[src/rtl/dca_matrix_lsu_rdata_collector.sv]
// dca_matrix_lsu_rdata_collector: assembles AXI R beats of one burst into a row-buffer word
module dca_matrix_lsu_rdata_collector #(
  parameter int BW_AXI_DATA      = 32,
  parameter int MAX_NUM_AXI_DATA = 4,
  parameter int BW_AXI_ALEN      = 8
) (
  input  logic                                    clk,
  input  logic                                    rst,
  input  logic                                    enable,
  input  logic                                    txn_valid,
  output logic                                    txn_ready,
  input  logic [BW_AXI_ALEN-1:0]                  txn_alen,
  input  logic                                    rvalid,
  output logic                                    rready,
  input  logic [BW_AXI_DATA-1:0]                  rdata,
  input  logic [1:0]                              rresp,
  input  logic                                    rlast,
  output logic                                    row_valid,
  input  logic                                    row_ready,
  output logic [BW_AXI_DATA*MAX_NUM_AXI_DATA-1:0] row_data,
  output logic [BW_AXI_ALEN:0]                    row_num_beats,
  output logic                                    row_resp_error,
  output logic                                    row_protocol_error
);
  localparam int CW = BW_AXI_ALEN + 1;
  typedef enum logic [1:0] {IDLE, COLLECT, HOLD} state_t;
  state_t state;
  logic [BW_AXI_ALEN-1:0] alen;
  logic [CW-1:0] cnt;
  logic txn_fire, beat_fire, at_alen, overflow;
  // Handshake readies stay low while reset is asserted so every output reads 0
  assign txn_ready = enable & ~rst & ((state == IDLE) | ((state == HOLD) & row_ready));
  assign rready    = enable & ~rst & (state == COLLECT);
  assign row_valid = (state == HOLD);
  assign txn_fire  = txn_valid & txn_ready;
  assign beat_fire = rvalid & rready;
  assign at_alen   = (cnt == {1'b0, alen});
  assign overflow  = (cnt >= CW'(MAX_NUM_AXI_DATA));
  always_ff @(posedge clk or posedge rst) begin
    if (rst) begin
      state              <= IDLE;
      alen               <= '0;
      cnt                <= '0;
      row_data           <= '0;
      row_num_beats      <= '0;
      row_resp_error     <= 1'b0;
      row_protocol_error <= 1'b0;
    end else if (txn_fire) begin
      state              <= COLLECT;
      alen               <= txn_alen;
      cnt                <= '0;
      row_data           <= '0;
      row_resp_error     <= 1'b0;
      row_protocol_error <= 1'b0;
    end else if (enable && state == HOLD && row_ready) begin
      state <= IDLE;
    end else if (beat_fire) begin
      for (int i = 0; i < MAX_NUM_AXI_DATA; i++)
        if (cnt == CW'(i)) row_data[i*BW_AXI_DATA +: BW_AXI_DATA] <= rdata;
      cnt <= cnt + 1'b1;
      if (rresp[1]) row_resp_error <= 1'b1;
      if (overflow || (rlast != at_alen)) row_protocol_error <= 1'b1;
      if (rlast || at_alen) begin
        state         <= HOLD;
        row_num_beats <= cnt + 1'b1;
      end
    end
  end
endmodule

[config.mk]
export PLATFORM = ihp-sg13g2
export DESIGN_NAME = dca_matrix_lsu_rdata_collector
export DESIGN_NICKNAME = d
export VERILOG_FILES = /design/src/rtl/dca_matrix_lsu_rdata_collector.sv
export SDC_FILE = /design/constraint.sdc
export NUM_CORES = 1
export LEC_CHECK = 0
export BUFFER_PORTS_ARGS = -buffer_cell sg13g2_buf_4
export CELL_PAD_IN_SITES_DETAIL_PLACEMENT = 1
export CELL_PAD_IN_SITES_GLOBAL_PLACEMENT = 2
export CORE_ASPECT_RATIO = 2
export CORE_MARGIN = 20
export CORE_UTILIZATION = 25
export DETAILED_ROUTE_END_ITERATION = 8
export PLACE_DENSITY = 0.67
export REMOVE_ABC_BUFFERS = 1
export SLEW_MARGIN = 40
export SYNTH_ARGS = -nofsm -noshare
export SYNTH_HDL_FRONTEND = slang
export SYNTH_SLANG_ARGS = --single-unit
[constraint.sdc]
create_clock -name clk -period 6.53 [get_ports clk]
set_clock_uncertainty 0.1 [all_clocks]
set_input_delay 0.653 -clock clk [delete_from_list [all_inputs] [get_ports clk]]
set_output_delay 0.653 -clock clk [all_outputs]
set_load 0.005 [all_outputs]
[ihp-sg13g2_excerpts/config.mk]
# Excerpt of ihp-sg13g2/config.mk
# The design's config.mk overrides what is set with ?=.
export DONT_USE_CELLS += \
sg13g2_lgcp_1 \
sg13g2_sighold \
sg13g2_slgcp_1 \
sg13g2_dfrbp_2
export IO_PLACER_V ?= Metal2
export IO_PLACER_H ?= Metal3
export MIN_ROUTING_LAYER    ?= Metal2
export MAX_ROUTING_LAYER    ?= Metal5
[ihp-sg13g2_excerpts/tech.lef]
# Excerpt of ihp-sg13g2/lef/sg13g2_tech.lef
LAYER Metal1
  TYPE ROUTING ;
  DIRECTION HORIZONTAL ;
  PITCH 0.42 ;
  WIDTH 0.16 ;
END Metal1
LAYER Metal2
  TYPE ROUTING ;
  DIRECTION VERTICAL ;
  PITCH 0.48 ;
  WIDTH 0.20 ;
END Metal2
LAYER Metal3
  TYPE ROUTING ;
  DIRECTION HORIZONTAL ;
  PITCH 0.42 ;
  WIDTH 0.20 ;
END Metal3
LAYER Metal4
  TYPE ROUTING ;
  DIRECTION VERTICAL ;
  PITCH 0.48 ;
  WIDTH 0.20 ;
END Metal4
LAYER Metal5
  TYPE ROUTING ;
  DIRECTION HORIZONTAL ;
  PITCH 0.42 ;
  WIDTH 0.20 ;
END Metal5
# Excerpt of ihp-sg13g2/lef/sg13g2_stdcell.lef
SITE CoreSite
  CLASS CORE ;
  SIZE 0.48 BY 3.78 ;
END CoreSite
[ihp-sg13g2_excerpts/setRC.tcl]
# Excerpt of ihp-sg13g2/setRC.tcl
# kohm/um and pF/um, for estimates until the routed wires are extracted.
set_layer_rc -layer Metal2 -resistance 2.53519E-03 -capacitance 1.69121E-04
set_layer_rc -layer Metal3 -resistance 1.54329E-03 -capacitance 1.82832E-04
set_layer_rc -layer Metal4 -resistance 6.31424E-04 -capacitance 1.66454E-04
set_layer_rc -layer Metal5 -resistance 6.84051E-04 -capacitance 8.57431E-05
set_wire_rc -signal -resistance 2.07259E-03 -capacitance 1.73072E-04
set_wire_rc -clock -resistance 2.48603E-03 -capacitance 1.44812E-04
[ihp-sg13g2_excerpts/cells.lib]
/* Excerpt of the cell library that the flow read, with its values unchanged. Cells: for some kinds
   of gate, the type with the most total area after synthesis of run 1. Some cells of the worst
   setup path after synthesis of run 1 are included. Delay tables are given for some arcs of that
   path, cut to the rows and columns near its slews and loads. Further tables are examples, with
   their first few index points only. Other cells, attributes and tables are omitted. */
/* ihp-sg13g2/lib/sg13g2_stdcell_typ_1p20V_25C.lib */
library (sg13g2_stdcell_typ_1p20V_25C) {
  delay_model : table_lookup;
  capacitive_load_unit (1,pf);
  leakage_power_unit : "1pW";
  time_unit : "1ns";
  voltage_unit : "1V";
  nom_temperature : 25;
  nom_voltage : 1.2;
  operating_conditions (sg13g2_stdcell_typ_1p20V_25C) {
    process : 1;
    temperature : 25;
    voltage : 1.2;
  }
  lu_table_template (TIMING_DELAY_7x7ds1) {
    variable_1 : input_net_transition;
    variable_2 : total_output_net_capacitance;
  }
  power_lut_template (passive_POWER_7x1ds1) {
    variable_1 : input_transition_time;
  }
  cell (sg13g2_a21oi_2) {
    area : 14.5152;
    cell_leakage_power : 228.946;
    pin (Y) {
      direction : "output";
      function : "!((A1*A2)+B1)";
      timing () {
        related_pin : "A1";
        timing_sense : negative_unate;
        timing_type : combinational;
        cell_rise (TIMING_DELAY_7x7ds1) {
          index_1 ("0.0186, 0.0966");
          index_2 ("0.001, 0.0468");
          values ( \
            "0.0426892, 0.17852", \
            "0.0672979, 0.210893" \
          );
        }
      }
    }
    pin (A1) {
      direction : "input";
      capacitance : 0.00581304;
      rise_capacitance : 0.00575811;
      fall_capacitance : 0.00586796;
    }
    pin (A2) {
      direction : "input";
      capacitance : 0.00608028;
      rise_capacitance : 0.00617136;
      fall_capacitance : 0.0059892;
    }
    pin (B1) {
      direction : "input";
      capacitance : 0.00564011;
      rise_capacitance : 0.00578165;
      fall_capacitance : 0.00549856;
    }
  }
  cell (sg13g2_buf_2) {
    area : 9.072;
    pin (X) {
      direction : "output";
      function : "A";
      timing () {
        related_pin : "A";
        timing_sense : positive_unate;
        timing_type : combinational;
        cell_fall (TIMING_DELAY_7x7ds1) {
          index_1 ("0.0186, 0.0966");
          index_2 ("0.001, 0.0468, 0.078");
          values ( \
            "0.0610477, 0.122568, 0.157706", \
            "0.0973287, 0.160149, 0.195372" \
          );
        }
      }
    }
    pin (A) {
      direction : "input";
      capacitance : 0.00261926;
      rise_capacitance : 0.002663;
      fall_capacitance : 0.00257552;
    }
  }
  cell (sg13g2_buf_8) {
    area : 23.5872;
    pin (X) {
      direction : "output";
      function : "A";
      timing () {
        related_pin : "A";
        timing_sense : positive_unate;
        timing_type : combinational;
        cell_rise (TIMING_DELAY_7x7ds1) {
          index_1 ("0.174, 0.3294, 0.6408");
          index_2 ("0.001, 0.1872");
          values ( \
            "0.118276, 0.194256", \
            "0.153844, 0.234287", \
            "0.202884, 0.292883" \
          );
        }
      }
    }
    pin (A) {
      direction : "input";
      capacitance : 0.00856578;
      rise_capacitance : 0.00870885;
      fall_capacitance : 0.00842272;
    }
  }
  cell (sg13g2_dfrbpq_1) {
    area : 48.9888;
    cell_leakage_power : 510.516;
    pin (Q) {
      direction : "output";
      function : "IQ";
    }
    pin (CLK) {
      direction : "input";
      capacitance : 0.00276968;
      rise_capacitance : 0.00296935;
      fall_capacitance : 0.00253673;
      internal_power () {
        rise_power (passive_POWER_7x1ds1) {
          index_1 ("0.0186, 0.0966");
          values ( \
            "0.0110468, 0.0106605" \
          );
        }
      }
    }
    pin (D) {
      direction : "input";
      capacitance : 0.00141962;
      rise_capacitance : 0.00140953;
      fall_capacitance : 0.00142972;
    }
    pin (RESET_B) {
      direction : "input";
      capacitance : 0.00508666;
      rise_capacitance : 0.00509659;
      fall_capacitance : 0.00507838;
    }
    ff (IQ,IQN) {
      clear : "RESET_B'";
      clocked_on : "CLK";
      next_state : "D";
    }
  }
  cell (sg13g2_nand2_1) {
    area : 7.2576;
    cell_leakage_power : 81.2456;
    pin (Y) {
      direction : "output";
      function : "!(A*B)";
    }
    pin (A) {
      direction : "input";
      capacitance : 0.00288593;
      rise_capacitance : 0.00292764;
      fall_capacitance : 0.00284422;
    }
    pin (B) {
      direction : "input";
      capacitance : 0.00297812;
      rise_capacitance : 0.00309603;
      fall_capacitance : 0.0028602;
    }
  }
  cell (sg13g2_nand2_2) {
    area : 10.8864;
    pin (Y) {
      direction : "output";
      function : "!(A*B)";
      timing () {
        related_pin : "B";
        timing_sense : negative_unate;
        timing_type : combinational;
        cell_fall (TIMING_DELAY_7x7ds1) {
          index_1 ("0.0186, 0.0966, 0.174");
          index_2 ("0.001, 0.0468");
          values ( \
            "0.0335398, 0.133185", \
            "0.0573555, 0.170153", \
            "0.0707263, 0.201703" \
          );
        }
      }
    }
    pin (A) {
      direction : "input";
      capacitance : 0.00559162;
      rise_capacitance : 0.00568422;
      fall_capacitance : 0.00549903;
    }
    pin (B) {
      direction : "input";
      capacitance : 0.00571313;
      rise_capacitance : 0.00595231;
      fall_capacitance : 0.00547395;
    }
  }
  cell (sg13g2_nand4_1) {
    area : 10.8864;
    pin (Y) {
      direction : "output";
      function : "!(A*B*C*D)";
      timing () {
        related_pin : "D";
        timing_sense : negative_unate;
        timing_type : combinational;
        cell_fall (TIMING_DELAY_7x7ds1) {
          index_1 ("0.0186, 0.0966, 0.174");
          index_2 ("0.001, 0.0234");
          values ( \
            "0.0829563, 0.26089", \
            "0.108794, 0.289985", \
            "0.1265, 0.313436" \
          );
        }
      }
    }
    pin (A) {
      direction : "input";
      capacitance : 0.00287103;
      rise_capacitance : 0.00290247;
      fall_capacitance : 0.00283958;
    }
    pin (B) {
      direction : "input";
      capacitance : 0.00301034;
      rise_capacitance : 0.00310698;
      fall_capacitance : 0.00291369;
    }
    pin (C) {
      direction : "input";
      capacitance : 0.00302907;
      rise_capacitance : 0.00313842;
      fall_capacitance : 0.00291972;
    }
    pin (D) {
      direction : "input";
      capacitance : 0.00299934;
      rise_capacitance : 0.00312127;
      fall_capacitance : 0.00287742;
    }
  }
  cell (sg13g2_nor4_2) {
    area : 21.7728;
    pin (Y) {
      direction : "output";
      function : "!(A+B+C+D)";
      timing () {
        related_pin : "C";
        timing_sense : negative_unate;
        timing_type : combinational;
        cell_rise (TIMING_DELAY_7x7ds1) {
          index_1 ("0.0186, 0.0966");
          index_2 ("0.001, 0.0468");
          values ( \
            "0.0914896, 0.366506", \
            "0.115165, 0.392629" \
          );
        }
      }
    }
    pin (A) {
      direction : "input";
      capacitance : 0.00575888;
      rise_capacitance : 0.00569235;
      fall_capacitance : 0.0058254;
    }
    pin (B) {
      direction : "input";
      capacitance : 0.00571716;
      rise_capacitance : 0.00569981;
      fall_capacitance : 0.0057345;
    }
    pin (C) {
      direction : "input";
      capacitance : 0.00567206;
      rise_capacitance : 0.00570015;
      fall_capacitance : 0.00564397;
    }
    pin (D) {
      direction : "input";
      capacitance : 0.00553397;
      rise_capacitance : 0.00571868;
      fall_capacitance : 0.00534926;
    }
  }
}
* Word level (Yosys, flattened, before mapping)
Cells that the tools add are included.
Word-level totals: flip-flop bits (word level) 158, input port bits 49, word-level logic and storage cells 76
Operators by class: add/subtract/negate cells 1, order comparisons 1, equality and inequality tests 8, multiplexer cells 22, bitwise gates (word level) 10, reductions and logical operators 24
Operators with widths (number):
- $mux W128 | 3
- $mux W32 | 4
- $mux W9 | 3
- $eq A9 B2 Y1 const B | 2
- $reduce_and A3 Y1 | 6
- $reduce_bool A2 Y1 | 7
- $add A9 B1 Y9 const B | 1
- $eq A9 B1 Y1 const B | 1
- $eq A9 B8 Y1 | 1
- $ge A9 B3 Y1 const B | 1
- $logic_not A9 Y1 | 1
- $mux W1 | 8
- $mux W2 | 4
- $and A1 B1 Y1 | 6
- $reduce_bool A3 Y1 | 2
- $reduce_and A2 Y1 | 2
- $reduce_and A4 Y1 | 1
- $not A1 Y1 | 3
- $eq A2 B1 Y1 const B | 1
- $eq A2 B2 Y1 const B | 1
- $logic_and A1 B1 Y1 | 2
- $logic_not A2 Y1 | 1
- $logic_or A1 B1 Y1 | 2
- $ne A2 B2 Y1 const B | 1
- 2 further kinds | 2

* Longest topological paths before layout
Gate-level depths: netlist of run 1.
depth after elaboration 7, gate-level depth with buffers 8, gate-level depth less buffers 5

* Least setup slack after synthesis of run 1
OpenSTA, ideal clock, no wires.
path kind in2reg, start point in enable, end point reg row_data[14], library setup time 0.128 ns, arrival 1.524 ns, data required time 6.302 ns, slack 4.778 ns, stages 7, cell sequence nor2b_2 nand4_1 buf_2 nor4_2 buf_8 nand2_2 a21oi_2
Between the ends: word-level cells in the longest chain between the ends 5, elaborated cells on any way between the ends 12, classes of those cells eq/ne (1); mux (1); bitwise (5); reduce/logical (5)
Ends and longest elaborated chain:
- from (decl) | line 9 | input logic enable,
- $and A1 B1 Y1 | line 32, 33
- $and A1 B1 Y1 (on tied branches) | line 32, 33
- $and A1 B1 Y1 (on tied branches) | line 35, 36
- $ne A2 B2 Y1 (no line) / $reduce_bool A2 Y1 (equally long branches)
- $reduce_and A3 Y1 (no line)
- to (signal, indexed assignment) | line 59 | if (cnt == CW'(i)) row_data[i*BW_AXI_DATA +: BW_AXI_DATA] <= rdata;
- to (decl) | line 20 | output logic [BW_AXI_DATA*MAX_NUM_AXI_DATA-1:0] row_data,
Parallel ways exist; a longest one is shown, timed or not. A chain may end at the register's enable or synchronous reset.

* Final worst setup path of run 1
start point in enable, end point reg row_data[79]
The elaborated chain is that of the path after synthesis.

* Cells and area after synthesis of run 1, for the excerpt's cell types
Cells by type:
- dfrbpq_1 | number 158, total area 7740.2 um^2
- nand2_1 | number 208, total area 1509.6 um^2
- a21oi_2 | number 60, total area 870.9 um^2
- nand2_2 | number 61, total area 664.1 um^2
- buf_8 | number 10, total area 235.9 um^2
- buf_2 | number 17, total area 154.2 um^2
- nor4_2 | number 4, total area 87.1 um^2
- nand4_1 | number 5, total area 54.4 um^2
- other types (24) | number 191, total area 2055.6 um^2
- all cells | number 714, total area 13372.1 um^2

* Slew, load and delay along the worst setup path after synthesis of run 1
OpenSTA, ideal clock, no wires.
Start of the path: path kind in2reg, arrival at the input port 0.6530 ns
Arc by arc:
- nor2b_2 | arc B_N -> Y, edge in and out rise -> rise, input slew 0.0000 ns, output load 0.0057 pF, cell delay 0.0833 ns, arrival at the output 0.7363 ns
- nand4_1 | arc D -> Y, edge in and out rise -> fall, input slew 0.0422 ns, output load 0.0026 pF, cell delay 0.1034 ns, arrival at the output 0.8397 ns
- buf_2 | arc A -> X, edge in and out fall -> fall, input slew 0.0720 ns, output load 0.0207 pF, cell delay 0.1127 ns, arrival at the output 0.9524 ns
- nor4_2 | arc C -> Y, edge in and out fall -> rise, input slew 0.0455 ns, output load 0.0323 pF, cell delay 0.2883 ns, arrival at the output 1.2406 ns
- buf_8 | arc A -> X, edge in and out rise -> rise, input slew 0.3285 ns, output load 0.0595 pF, cell delay 0.1789 ns, arrival at the output 1.4196 ns
- nand2_2 | arc B -> Y, edge in and out rise -> fall, input slew 0.0547 ns, output load 0.0059 pF, cell delay 0.0558 ns, arrival at the output 1.4754 ns
- a21oi_2 | arc A1 -> Y, edge in and out fall -> rise, input slew 0.0334 ns, output load 0.0014 pF, cell delay 0.0486 ns, arrival at the output 1.5240 ns
At the end point: arrival 1.5240 ns, data required time 6.3017 ns, slack 4.7778 ns

==> metrics.txt, run 1 <==
status finished with violations; violated checks fanout limit; Worst Hold Endpoint row_data[59]; Initial Utilization 0.2550; placer congestion estimate between 0.5 and 0.6; worst hold start row_data[59]; Clk pwr share 0.386; total of max-cap violations 0; I/O Pins 191; final setup margin about 3.7 ns; Commonest cells post-synth nand2_1, dfrbpq_1, a21oi_1; initial drt markers roughly 170; top_reg_cell synth dfrbpq_1; Core Region around 52000 sq um; Reg power frac 0.460; antenna-violating nets left 0; clock tree root driver cell buf_16; post-synthesis sequential area ratio 0.5788; Die H between 300 and 400 um; Num CTS Buffers between 40 and 50; multi-input logic area slightly below 5000 sq um; largest family of logic cells by synthesized area simple AND/OR/NAND/NOR gates; Gate Count Post-Synth around 710; Syn. warnings 1; flops & latches, synth between 150 and 200; max-fanout violation count 1; Post-CTS Setup Inserts 0; num tapcells 0; ANT cells 0; Combinational Power Share 0.155; Tcrit/Tclk final 0.4283; routed wire length between 30000 and 40000 um; DRT Pass-1 Iters 4; CTS H-Tree Depth 5; crit path launch type input pin; Clock transition at path regs 0.02 ns; Crit path top cell by count buf_1; Pwr Density about 210 nW/um^2; Slew @ Worst Pin between 0.9 and 1 ns; Worst Path Max Fanout 7; routed vias roughly 5.7k; worst path required time around 6.6 ns; maximum vdd ir drop 2.297 mV; r2r setup slk about 4.0 ns; Post-Syn Area per Cell between 15 and 20 sq um; worst hold path class reg -> reg; netlist area before placement ~13000 sq um; cell taking the most area after synthesis dfrbpq_1; layout cell share with drive strength beyond 1 0.3749; count leader, synth nand2_1; Register-to-Register Path Depth 7; CTS Sinks 158; largest net degree at the start of global routing 17; Crit path arrival time ~2.9 ns; Simple-Gate Fraction of Synth Area 0.1969; Residual DRC 0; pre-CTS setup slack 3.410 ns; Clk Latency, worst-skew pair 0.30 ns; Max-slew headroom 0.6371; Max Transition Viols Final 0; Final Hold Violating Endpoints 0; Pwr Total around 0.0039 W; Period minus WS final between 2 and 3 ns; grt ovf 0; share of the synthesized area in the top cell type 0.5788; Sw Pwr ~0.00075 W; CP Capture Type flip-flop; FMAX between 300 and 400 MHz; worst-path cell chain buf_4 > nor2b_2 > nand4_1 > nor4_2 > buf_1 > buf_1 > nand2_2 > a21oi_2; Syn-to-layout area delta 36.34%; HPWL Detailed between 20000 and 30000 um; highest-delay cell along the critical path nor4_2; first-pass GRT wire length approximately 54000 um; r2r startpoint state[1]; Seq. cell area around 7700 sq um; leak pwr roughly 2200 nW; Avg WL per Cell 37.33 um; main area contributors after synthesis dfrbpq_1, nand2_1, a21oi_2; XOR/XNOR Fraction of Synth Area 0.01737; final setup violation count 0; sw frac 0.1943; TritonCTS clock tree built; # hold bufs at CTS 0; Unique masters post-synth 32; reg-to-reg endpoint row_data[79]; number of antenna violations at the first check in global routing 0; P_int between 0.003 and 0.004 W; post-synthesis compound-gate area fraction 0.1262; CP max stage delay just under 0.8 ns; Die W 203.5 um; Hold Crit Depth 2; unrepaired setup endpoints after global routing false; clk buf depth 3; Crit Path Class in -> reg; All-Layer GR Usage 0.06704; Avg Vias per Cell between 5 and 6; post-synthesis mux area share 0.02307; Port Buffers about 190; vias in the first global route 6540; Die Footprint roughly 75000 sq um; post-CTS resize count 0; nets around 1.0k; row cnt 85; Fill cells roughly 3.6k
==> registers in the layout, summed over array words and instances (netlist names) <==
signal / flops
cnt: 9
alen: 8
state: 2
row_protocol_error: 1
row_resp_error: 1
row_data: 128
row_num_beats: 9
==> cell usage in the layout (no fill, tap or decap), drive strengths merged <==
master | netlist | layout
inv | 8 | 10
and3 | 1 | 1
xor2 | 9 | 9
nor2b | 2 | 2
buf | 59 | 322
xnor2 | 7 | 7
a22oi | 2 | 2
nand2 | 269 | 269
nand3b | 1 | 1
o21ai | 12 | 12
nor2 | 6 | 6
a21oi | 130 | 130
a21o | 4 | 4
nor3 | 7 | 7
dfrbpq | 158 | 158
and2 | 2 | 2
nand3 | 5 | 5
mux2 | 17 | 17
and4 | 3 | 3
nand4 | 5 | 5
nand2b | 1 | 1
nor4 | 5 | 5
or4 | 1 | 1
==> critical path, delay by kind of cell <==
kind	cells	cell delay, ns
and+or+nand+nor	4	1.41
buffers and inverters	3	0.72
AOI/OAI and AO/OA	1	0.07
==> layer usage <==
| metal | track usage | routed length (um) | up-vias |
|---|---|---|---|
| Metal1 | - | - | 3011 |
| Metal2 | 0.1679 | 19900 | 2700 |
| Metal3 | 0.1064 | 16270 | 27 |
| Metal4 | 0.0009489 | 373 | 0 |
| Metal5 | 0 | 0 | - |
==> power groups by stage <==
stage / combinational (W) / sequential [W] / clock, W
floorplan: 0.000260 / 0.00177 / 0
global placement: 0.000603 / 0.00178 / 0
detailed placement: 0.000616 / 0.00178 / 0
CTS: 0.000616 / 0.00178 / 0.00150
global route: 0.000660 / 0.00179 / 0.00155
finish: 0.000595 / 0.00177 / 0.00149
==> how the worst max path moves through the flow <==
stage	startpoint	to	slack (ns)	cells after the start
3_5_place_dp	enable	row_data[73]	3.41	8
4_1_cts	enable	row_data[79]	3.70	8
2_1_floorplan	rst	cnt[8]	-3.33	5
5_1_grt	enable	row_data[79]	3.58	8
6_report	enable	row_data[79]	3.73	8
3_3_place_gp	enable	row_data[75]	3.41	8
==> metrics by stage <==
stage / util / hold WS (ns) / instance area [sq um] / cells / setup TNS, ns
finish: 0.3477 / 0.1955 / 18230 / 979 / 0
global route: 0.3477 / 0.2102 / 18230 / 979 / 0
CTS: 0.3477 / 0.1992 / 18230 / 979 / 0
detailed placement: 0.3051 / 0.1934 / 16000 / 928 / 0
global placement: 0.3051 / 0.1893 / 16000 / 928 / 0
floorplan: - / 0.1853 / 12640 / 655 / -313.61
==> area by class of cell <==
type,instances,area share
timing repair buffer,273,0.1839
sequential,158,0.4246
multi-input combinational,489,0.2666
clock buffer,49,0.1219
clock inverter,2,0.0005971
inverter,8,0.002389
==> cell families after synthesis <==
group / Yosys count
and+or+nand+nor: 308
DFF: 158
xor gates and xnor gates: 16
AOI/OAI and AO/OA: 148
muxes: 17
buffers and inverters: 67
(Power assumes the default switching activity.)
==> inputs of run 2 (changes only) <==
--- a/config.mk
+++ b/config.mk
@@ -12,7 +12,7 @@
 export CORE_MARGIN = 20
 export CORE_UTILIZATION = 25
 export DETAILED_ROUTE_END_ITERATION = 8
-export PLACE_DENSITY = 0.67
+export PLACE_DENSITY = 0.7
 export REMOVE_ABC_BUFFERS = 1
 export SLEW_MARGIN = 40
 export SYNTH_ARGS = -nofsm -noshare
==> constraint.sdc (replaced) <==
create_clock -name clk -period 2.4 [get_ports clk]
set_clock_uncertainty 0.1 [all_clocks]
set_input_delay 0.24 -clock clk [delete_from_list [all_inputs] [get_ports clk]]
set_output_delay 0.24 -clock clk [all_outputs]
set_load 0.005 [all_outputs]
==> run 2 against run 1 <==
  * The run still ends with fanout limit unresolved
  * Clock power grew to 2.7 times the previous value
  * Sequential cell count did not move
  * Combinational power rose to 2.8 times the previous value
  * Sequential share of layout area down 1.8 points
  * First-iteration DRC count rose by 27%
  * Design area is 4.5% higher
==> metrics.txt, run 2 (synthesized netlist as in run 1, its figures left out) <==
CP Capture Type flip-flop; Crit Path Class reg -> reg; highest-delay cell along the critical path buf_1; routed vias 5913 (+3.0%); Residual DRC 0 (unchanged); multi-input logic area 4861 sq um (unchanged); critical path depth in cells 8 (unchanged); first-pass GRT wire length 54850 um (+1.9%); grt ovf 0 (unchanged); non-filler cells in the finished layout 1040 (+6.2%); Die W 203.5 um (unchanged); Crit path top cell by count buf_1; reg-to-reg endpoint row_data[51]; Syn-to-layout area delta 42.44%; crit path to row_data[51]; routed wire length 37410 um (+2.4%); status finished with violations; I/O Pins 191 (unchanged); leak pwr 2172 nW (-1.8%); ANT cells 0 (unchanged); Reg power frac 0.458 (-0.002); layout cell share with drive strength beyond 1 0.3731 (-0.001795); worst path required time 2.47 ns (-4.12 ns); unrepaired setup endpoints after global routing false; r2r setup slk 0.53 ns (-3.47 ns); Initial Utilization 0.2550 (unchanged); Avg Vias per Cell 5.686 (-3.0%); Sw Pwr 0.002062 W (+180%); Reg with most FFs row_data; violated checks fanout limit; most frequent cells in the layout nand2_1, buf_4, dfrbpq_1, buf_1, a21oi_1; Period minus WS final 1.865 ns; Worst Path Max Fanout 8 (+1); r2r startpoint cnt[6]; worst hold path class in -> reg; Seq. cell area 7740 sq um (unchanged); clock tree root driver cell buf_16; nets 1089 (+5.9%); Clk pwr share 0.382 (-0.004); sw frac 0.1956 (+0.001304); FMAX 536.2 MHz; num tapcells 0 (unchanged); worst-path cell chain buf_1 > nor4_2 > and2_1 > nand4_1 > buf_1 > buf_1 > nand2_1 > a21oi_1; placer congestion estimate 0.5319 (-1.0%); Top Registers row_data: 128 flops, cnt: 9 flops, row_num_beats: 9 flops; Max-slew headroom 0.7420 (+0.1049); Register-to-Register Path Depth 8 (+1); antenna-violating nets left 0 (unchanged); crit path from cnt[6]; Slew @ Worst Pin 0.6469 ns (-0.2630 ns); Combinational Power Share 0.159 (+0.004); number of antenna violations at the first check in global routing 0 (unchanged); Final Hold Violating Endpoints 0 (unchanged); max-fanout violation count 1 (unchanged); Core Region 52440 sq um (unchanged); TritonCTS clock tree built; Die H 367.1 um (unchanged); crit path launch type flip-flop; Crit path arrival time 1.93 ns (-0.93 ns); largest net degree at the start of global routing 17 (unchanged); top cell family by delay on the critical path simple AND/OR/NAND/NOR gates; dpl cells 956 (+3.0%); All-Layer GR Usage 0.06806 (+0.001023); final setup violation count 0 (unchanged); CTS Sinks 158 (unchanged); final instance area 19050 sq um (+4.5%); Die Footprint 74710 sq um (unchanged); Clk Latency, worst-skew pair 0.29 ns (about the same); Max Transition Viols Final 0 (unchanged); HPWL Detailed 29270 um (+2.8%); Clock transition at path regs 0.02 ns (about the same); max reg flops 128 (unchanged); initial drt markers 209 (+27%); Port Buffers 189 (unchanged); CP max stage delay 0.24 ns (-0.54 ns); Num CTS Buffers 49 (unchanged); area post-placement 16280 sq um (+1.7%); Fill cells 3568 (-0.75%); DRT Pass-1 Iters 4 (unchanged); total of max-cap violations 0 (unchanged); Buf/Inv on CP 3 (unchanged); clk buf depth 3 (unchanged); Pwr Density 553.5 nW/um^2 (+160%); Avg WL per Cell 35.97 um (-3.6%); vias in the first global route 6658 (+1.8%); row cnt 85 (unchanged); commonest non-fill, non-tap cell in the layout nand2_1; CTS H-Tree Depth 5 (unchanged); maximum vdd ir drop 4.548 mV (+98%); P_int 0.008478 W (+170%); Tcrit/Tclk final 0.7771
## run 2: cell count changes in the layout (fill, tap and decap cells not counted), sizes merged
cell,change
buf,+28
dlygate4sd3,+33
## run 2: worst min-delay path by stage
stage	start	to	slack, ns	cells past startpoint
2_1_floorplan	row_data[100]	row_data[100]	0.19	2
3_3_place_gp	row_data[60]	row_data[60]	0.19	2
3_5_place_dp	row_data[33]	row_data[33]	0.19	2
4_1_cts	rdata[21]	row_data[85]	0.00004	3
5_1_grt	txn_alen[6]	alen[6]	0.0003	2
6_report	rdata[26]	row_data[26]	0.03	3
## run 2: repair_timing
item | CTS | global route
hold buffers | 29 | 4
hold endpoints to repair | 82 | 4
gates resized for setup | 0 | 0
setup buffers | 0 | 0
## run 2: final cells by class
class / count / area share
sequential: 158 / 0.4064
multi-input combinational: 489 / 0.2552
timing repair buffer: 334 / 0.2189
clock buffer: 49 / 0.1167
inverter: 8 / 0.002286
clock inverter: 2 / 0.0005715
## run 2: power groups by stage
stage / clock network (W) / registers, W / logic [W]
3_5_place_dp: 0 / 0.00486 / 0.00170
5_1_grt: 0.00419 / 0.00490 / 0.00186
2_1_floorplan: 0 / 0.00482 / 0.000709
6_report: 0.00403 / 0.00483 / 0.00168
4_1_cts: 0.00408 / 0.00485 / 0.00173
3_3_place_gp: 0 / 0.00486 / 0.00166
## run 2: metal layers
metal   routed length (um)  global-route usage
Metal2               21120              0.1750
Metal3               16210              0.1052
Metal4                  82                   0
Metal5                   0                   0
## run 2: metrics by stage
step                setup TNS (ns)  setup WS [ns]  power (W)  hold slack (ns)    util
finish                           0         0.5349    0.01054          0.02797  0.3633
CTS                              0         0.4879    0.01066       0.00003955  0.3620
floorplan                  -988.61         -7.051   0.005529           0.1853       -
global route                     0         0.3452    0.01096        0.0002938  0.3633
global placement                 0         0.4351   0.006526           0.1898  0.3102
detailed placement               0         0.3882   0.006559           0.1944  0.3104
## run 2: tightest hold or removal path: stages
cell and delay, ns:
buf_4 0.07, nand2_2 0.03, a21oi_2 0.04
==> inputs of run 3 (changes only) <==
--- a/config.mk
+++ b/config.mk
@@ -5,6 +5,7 @@
 export SDC_FILE = /design/constraint.sdc
 export NUM_CORES = 1
 export LEC_CHECK = 0
+export ABC_AREA = 1
 export BUFFER_PORTS_ARGS = -buffer_cell sg13g2_buf_4
 export CELL_PAD_IN_SITES_DETAIL_PLACEMENT = 1
 export CELL_PAD_IN_SITES_GLOBAL_PLACEMENT = 2
@@ -12,7 +13,7 @@
 export CORE_MARGIN = 20
 export CORE_UTILIZATION = 25
 export DETAILED_ROUTE_END_ITERATION = 8
-export PLACE_DENSITY = 0.7
+export PLACE_DENSITY = 0.69
 export REMOVE_ABC_BUFFERS = 1
 export SLEW_MARGIN = 40
 export SYNTH_ARGS = -nofsm -noshare
==> constraint.sdc (replaced) <==
create_clock -name clk -period 1.8 [get_ports clk]
set_clock_uncertainty 0.1 [all_clocks]
set_input_delay 0.18 -clock clk [delete_from_list [all_inputs] [get_ports clk]]
set_output_delay 0.18 -clock clk [all_outputs]
set_load 0.005 [all_outputs]
==> run 3 against run 2 <==
  * The flow still finishes with violations (fanout limit)
  * Critical endpoint is now row_data[96]
  * Via count decreased by 9.4%
  * Highest routed layer unchanged
  * Synthesized area decreased by 11%
  * Power increased by 57%
==> metrics.txt, run 3 <==
num tapcells 0 (unchanged); Post-CTS Setup Inserts 0 (unchanged); layout cell share with drive strength beyond 1 0.2800 (-0.09304); area post-placement 14930 sq um (-8.3%); leak pwr 1940 nW (-11%); netlist area before placement 11970 sq um (-11%); CTS H-Tree Depth 5 (unchanged); Crit path arrival time 1.63 ns (-0.30 ns); Reg with most FFs row_data; largest net degree at the start of global routing 17 (unchanged); post-synthesis sequential area ratio 0.6468 (+0.06792); ANT cells 0 (unchanged); Die Footprint 68040 sq um (-8.9%); status finished with violations; vias in the first global route 5854 (-12%); worst-path cell chain inv_1 > nand4_1 > nor2_1 > nand2_2 > nor2_1 > nor2_1 > buf_1 > buf_2 > o21ai_1; Clk Latency, worst-skew pair 0.29 ns (about the same); Die W 194.7 um (-4.3%); maximum vdd ir drop 11.91 mV (+160%); routed wire length 31710 um (-15%); crit path from cnt[5]; Clock transition at path regs 0.02 ns (about the same); Worst Path Max Fanout 6 (-2); Residual DRC 0 (unchanged); flops & latches, synth 158 (unchanged); highest-delay cell along the critical path dfrbpq_1; first-pass GRT wire length 46210 um (-16%); Pwr Density 944.6 nW/um^2 (+71%); Gate Count Post-Synth 636 (-11%); share of the synthesized area in the top cell type 0.6468 (+0.06792); number of antenna violations at the first check in global routing 0 (unchanged); Period minus WS final 1.575 ns (-0.2897 ns); worst path required time 1.85 ns (-0.62 ns); count leader, synth nand2_1; Die H 349.4 um (-4.8%); Crit path top cell by count nor2_1; FMAX 634.8 MHz (+18%); Reg power frac 0.461 (+0.003); clock tree root driver cell buf_16; Final Hold Violating Endpoints 0 (unchanged); Unique masters post-synth 23 (-28%); critical path depth in cells 9 (+1); worst hold path class in -> reg; total of max-cap violations 0 (unchanged); main area contributors after synthesis dfrbpq_1, nand2_1, o21ai_1; crit path launch type flip-flop; Port Buffers 189 (unchanged); XOR/XNOR Fraction of Synth Area 0.007277 (-0.01009); Clk pwr share 0.325 (-0.057); unrepaired setup endpoints after global routing false; largest family of logic cells by synthesized area simple AND/OR/NAND/NOR gates; Syn. warnings 1 (unchanged); Slew @ Worst Pin 0.2563 ns (-0.3906 ns); CTS Sinks 158 (unchanged); setup_tns 0 ns (unchanged); Buf/Inv on CP 3 (unchanged); violated checks fanout limit; routed vias 5358 (-9.4%); cell taking the most area after synthesis dfrbpq_1; Combinational Power Share 0.215 (+0.056); crit path to row_data[96]; post-synthesis compound-gate area fraction 0.1155 (-0.01066); Max Transition Viols Final 0 (unchanged); worst hold start rdata[28]; r2r startpoint cnt[5]; TritonCTS clock tree built; P_int 0.01294 W (+53%); top_reg_cell synth dfrbpq_1; Num CTS Buffers 49 (unchanged); Max-slew headroom 0.8978 (+0.1558); final instance area 17490 sq um (-8.2%); Initial Utilization 0.2537 (-0.001335); antenna-violating nets left 0 (unchanged); final setup violation count 0 (unchanged); Top Registers row_data: 128 flops, cnt: 9 flops, row_num_beats: 9 flops; CP Capture Type flip-flop; most frequent cells in the layout nand2_1, buf_4, dfrbpq_1, o21ai_1, buf_1; Core Region 47180 sq um (-10%); Avg Vias per Cell 5.599 (-1.5%); DRT Pass-1 Iters 4 (unchanged); top cell family by delay on the critical path simple AND/OR/NAND/NOR gates; All-Layer GR Usage 0.06317 (-0.004898); Crit Path Class reg -> reg; Sw Pwr 0.003580 W (+74%); row cnt 81 (-4.7%); commonest non-fill, non-tap cell in the layout nand2_1; Simple-Gate Fraction of Synth Area 0.1612 (-0.03572); sw frac 0.2167 (+0.02110); r2r setup slk 0.22 ns (-0.31 ns); reg-to-reg endpoint row_data[96]; grt ovf 0 (unchanged); Syn-to-layout area delta 46.15%; clk buf depth 3 (unchanged); post-synthesis mux area share 0.006064 (-0.01700); nets 1006 (-7.6%); max-fanout violation count 1 (unchanged); I/O Pins 191 (unchanged); Commonest cells post-synth nand2_1, dfrbpq_1, o21ai_1; placer congestion estimate 0.5422 (+1.9%); post-CTS resize count 0 (unchanged); max reg flops 128 (unchanged); initial drt markers 188 (-10%); CP max stage delay 0.20 ns (-0.04 ns); Post-Syn Area per Cell 18.82 sq um (+0.47%); Register-to-Register Path Depth 9 (+1); Tcrit/Tclk final 0.8752 (+0.09808); HPWL Detailed 24990 um (-15%); Avg WL per Cell 33.14 um (-7.9%)
run 3: cell count changes after synthesis, sizes merged, moves of 9 or more:
cell and change:
a21oi -123, buf -21, inv +18, mux2 -13, nand2 -61, nor2 +15
o21ai +132, xor2 -9
run 3: power by group through the flow:
stage	clock network [W]	registers, W	logic [W]
4_1_cts	0.00543	0.00764	0.00366
5_1_grt	0.00559	0.00776	0.00397
2_1_floorplan	0	0.00752	0.00115
3_5_place_dp	0	0.00765	0.00362
3_3_place_gp	0	0.00764	0.00356
6_report	0.00536	0.00761	0.00355
run 3: final cells by class:
| type | instances | area (sq um) |
|---|---|---|
| clock buffers | 49 | 2223 |
| clock inverters | 2 | 10.89 |
| fillers | 3187 | 29690 |
| inverters | 26 | 143.3 |
| multi-input cells | 414 | 3471 |
| flip-flops and latches | 158 | 7740 |
| repair buffers | 308 | 3903 |
run 3: stage by stage:
step                worst slack, ns    util  hold WS [ns]  instances  total power (W)
finish                       0.2247  0.3708       0.03078        957          0.01652
global route                0.07752  0.3708     0.0002032        957          0.01732
floorplan                    -2.036       -        0.1754        598         0.008674
global placement             0.1037  0.3165        0.1802        886          0.01119
CTS                          0.1732  0.3687     0.0006589        951          0.01674
detailed placement           0.1087  0.3165        0.1841        886          0.01127
run 3: logic make-up (layout without fill, tap and decap cells):
family,Yosys count,after routing
AO/OA/AOI/OAI,152,152
multiplexers,4,4
XOR/XNOR,6,6
flip-flops,158,158
AND/OR/NAND/NOR,252,252
buffers and inverters,64,385
run 3: layer usage:
| layer | routed length (um) | vias to the layer above | GRT usage |
|---|---|---|---|
| Metal1 | - | 2856 | - |
| Metal2 | 18920 | 2492 | 0.1728 |
| Metal3 | 12700 | 10 | 0.08972 |
| Metal4 | 86 | 0 | 0 |
| Metal5 | 0 | - | 0 |
run 3: tightest hold or removal path: cells and delay by family:
kind,cells,cell delay (ns)
simple gates,1,0.08
compound gates,1,0.07
buf+inv,1,0.06
run 3: timing repair:
item / in CTS / in global routing
hold buffers: 14 / 6
hold endpoints to repair: 19 / 5
setup endpoints to repair: 0 / 0
run 3: how the worst min path moves through the flow:
stage / end / depth (start not counted)
after floorplan: row_num_beats[7] / 2
after global placement: row_data[38] / 2
after detailed placement: row_data[65] / 2
after CTS: row_data[24] / 3
after global routing: row_data[124] / 3
final: row_data[124] / 3
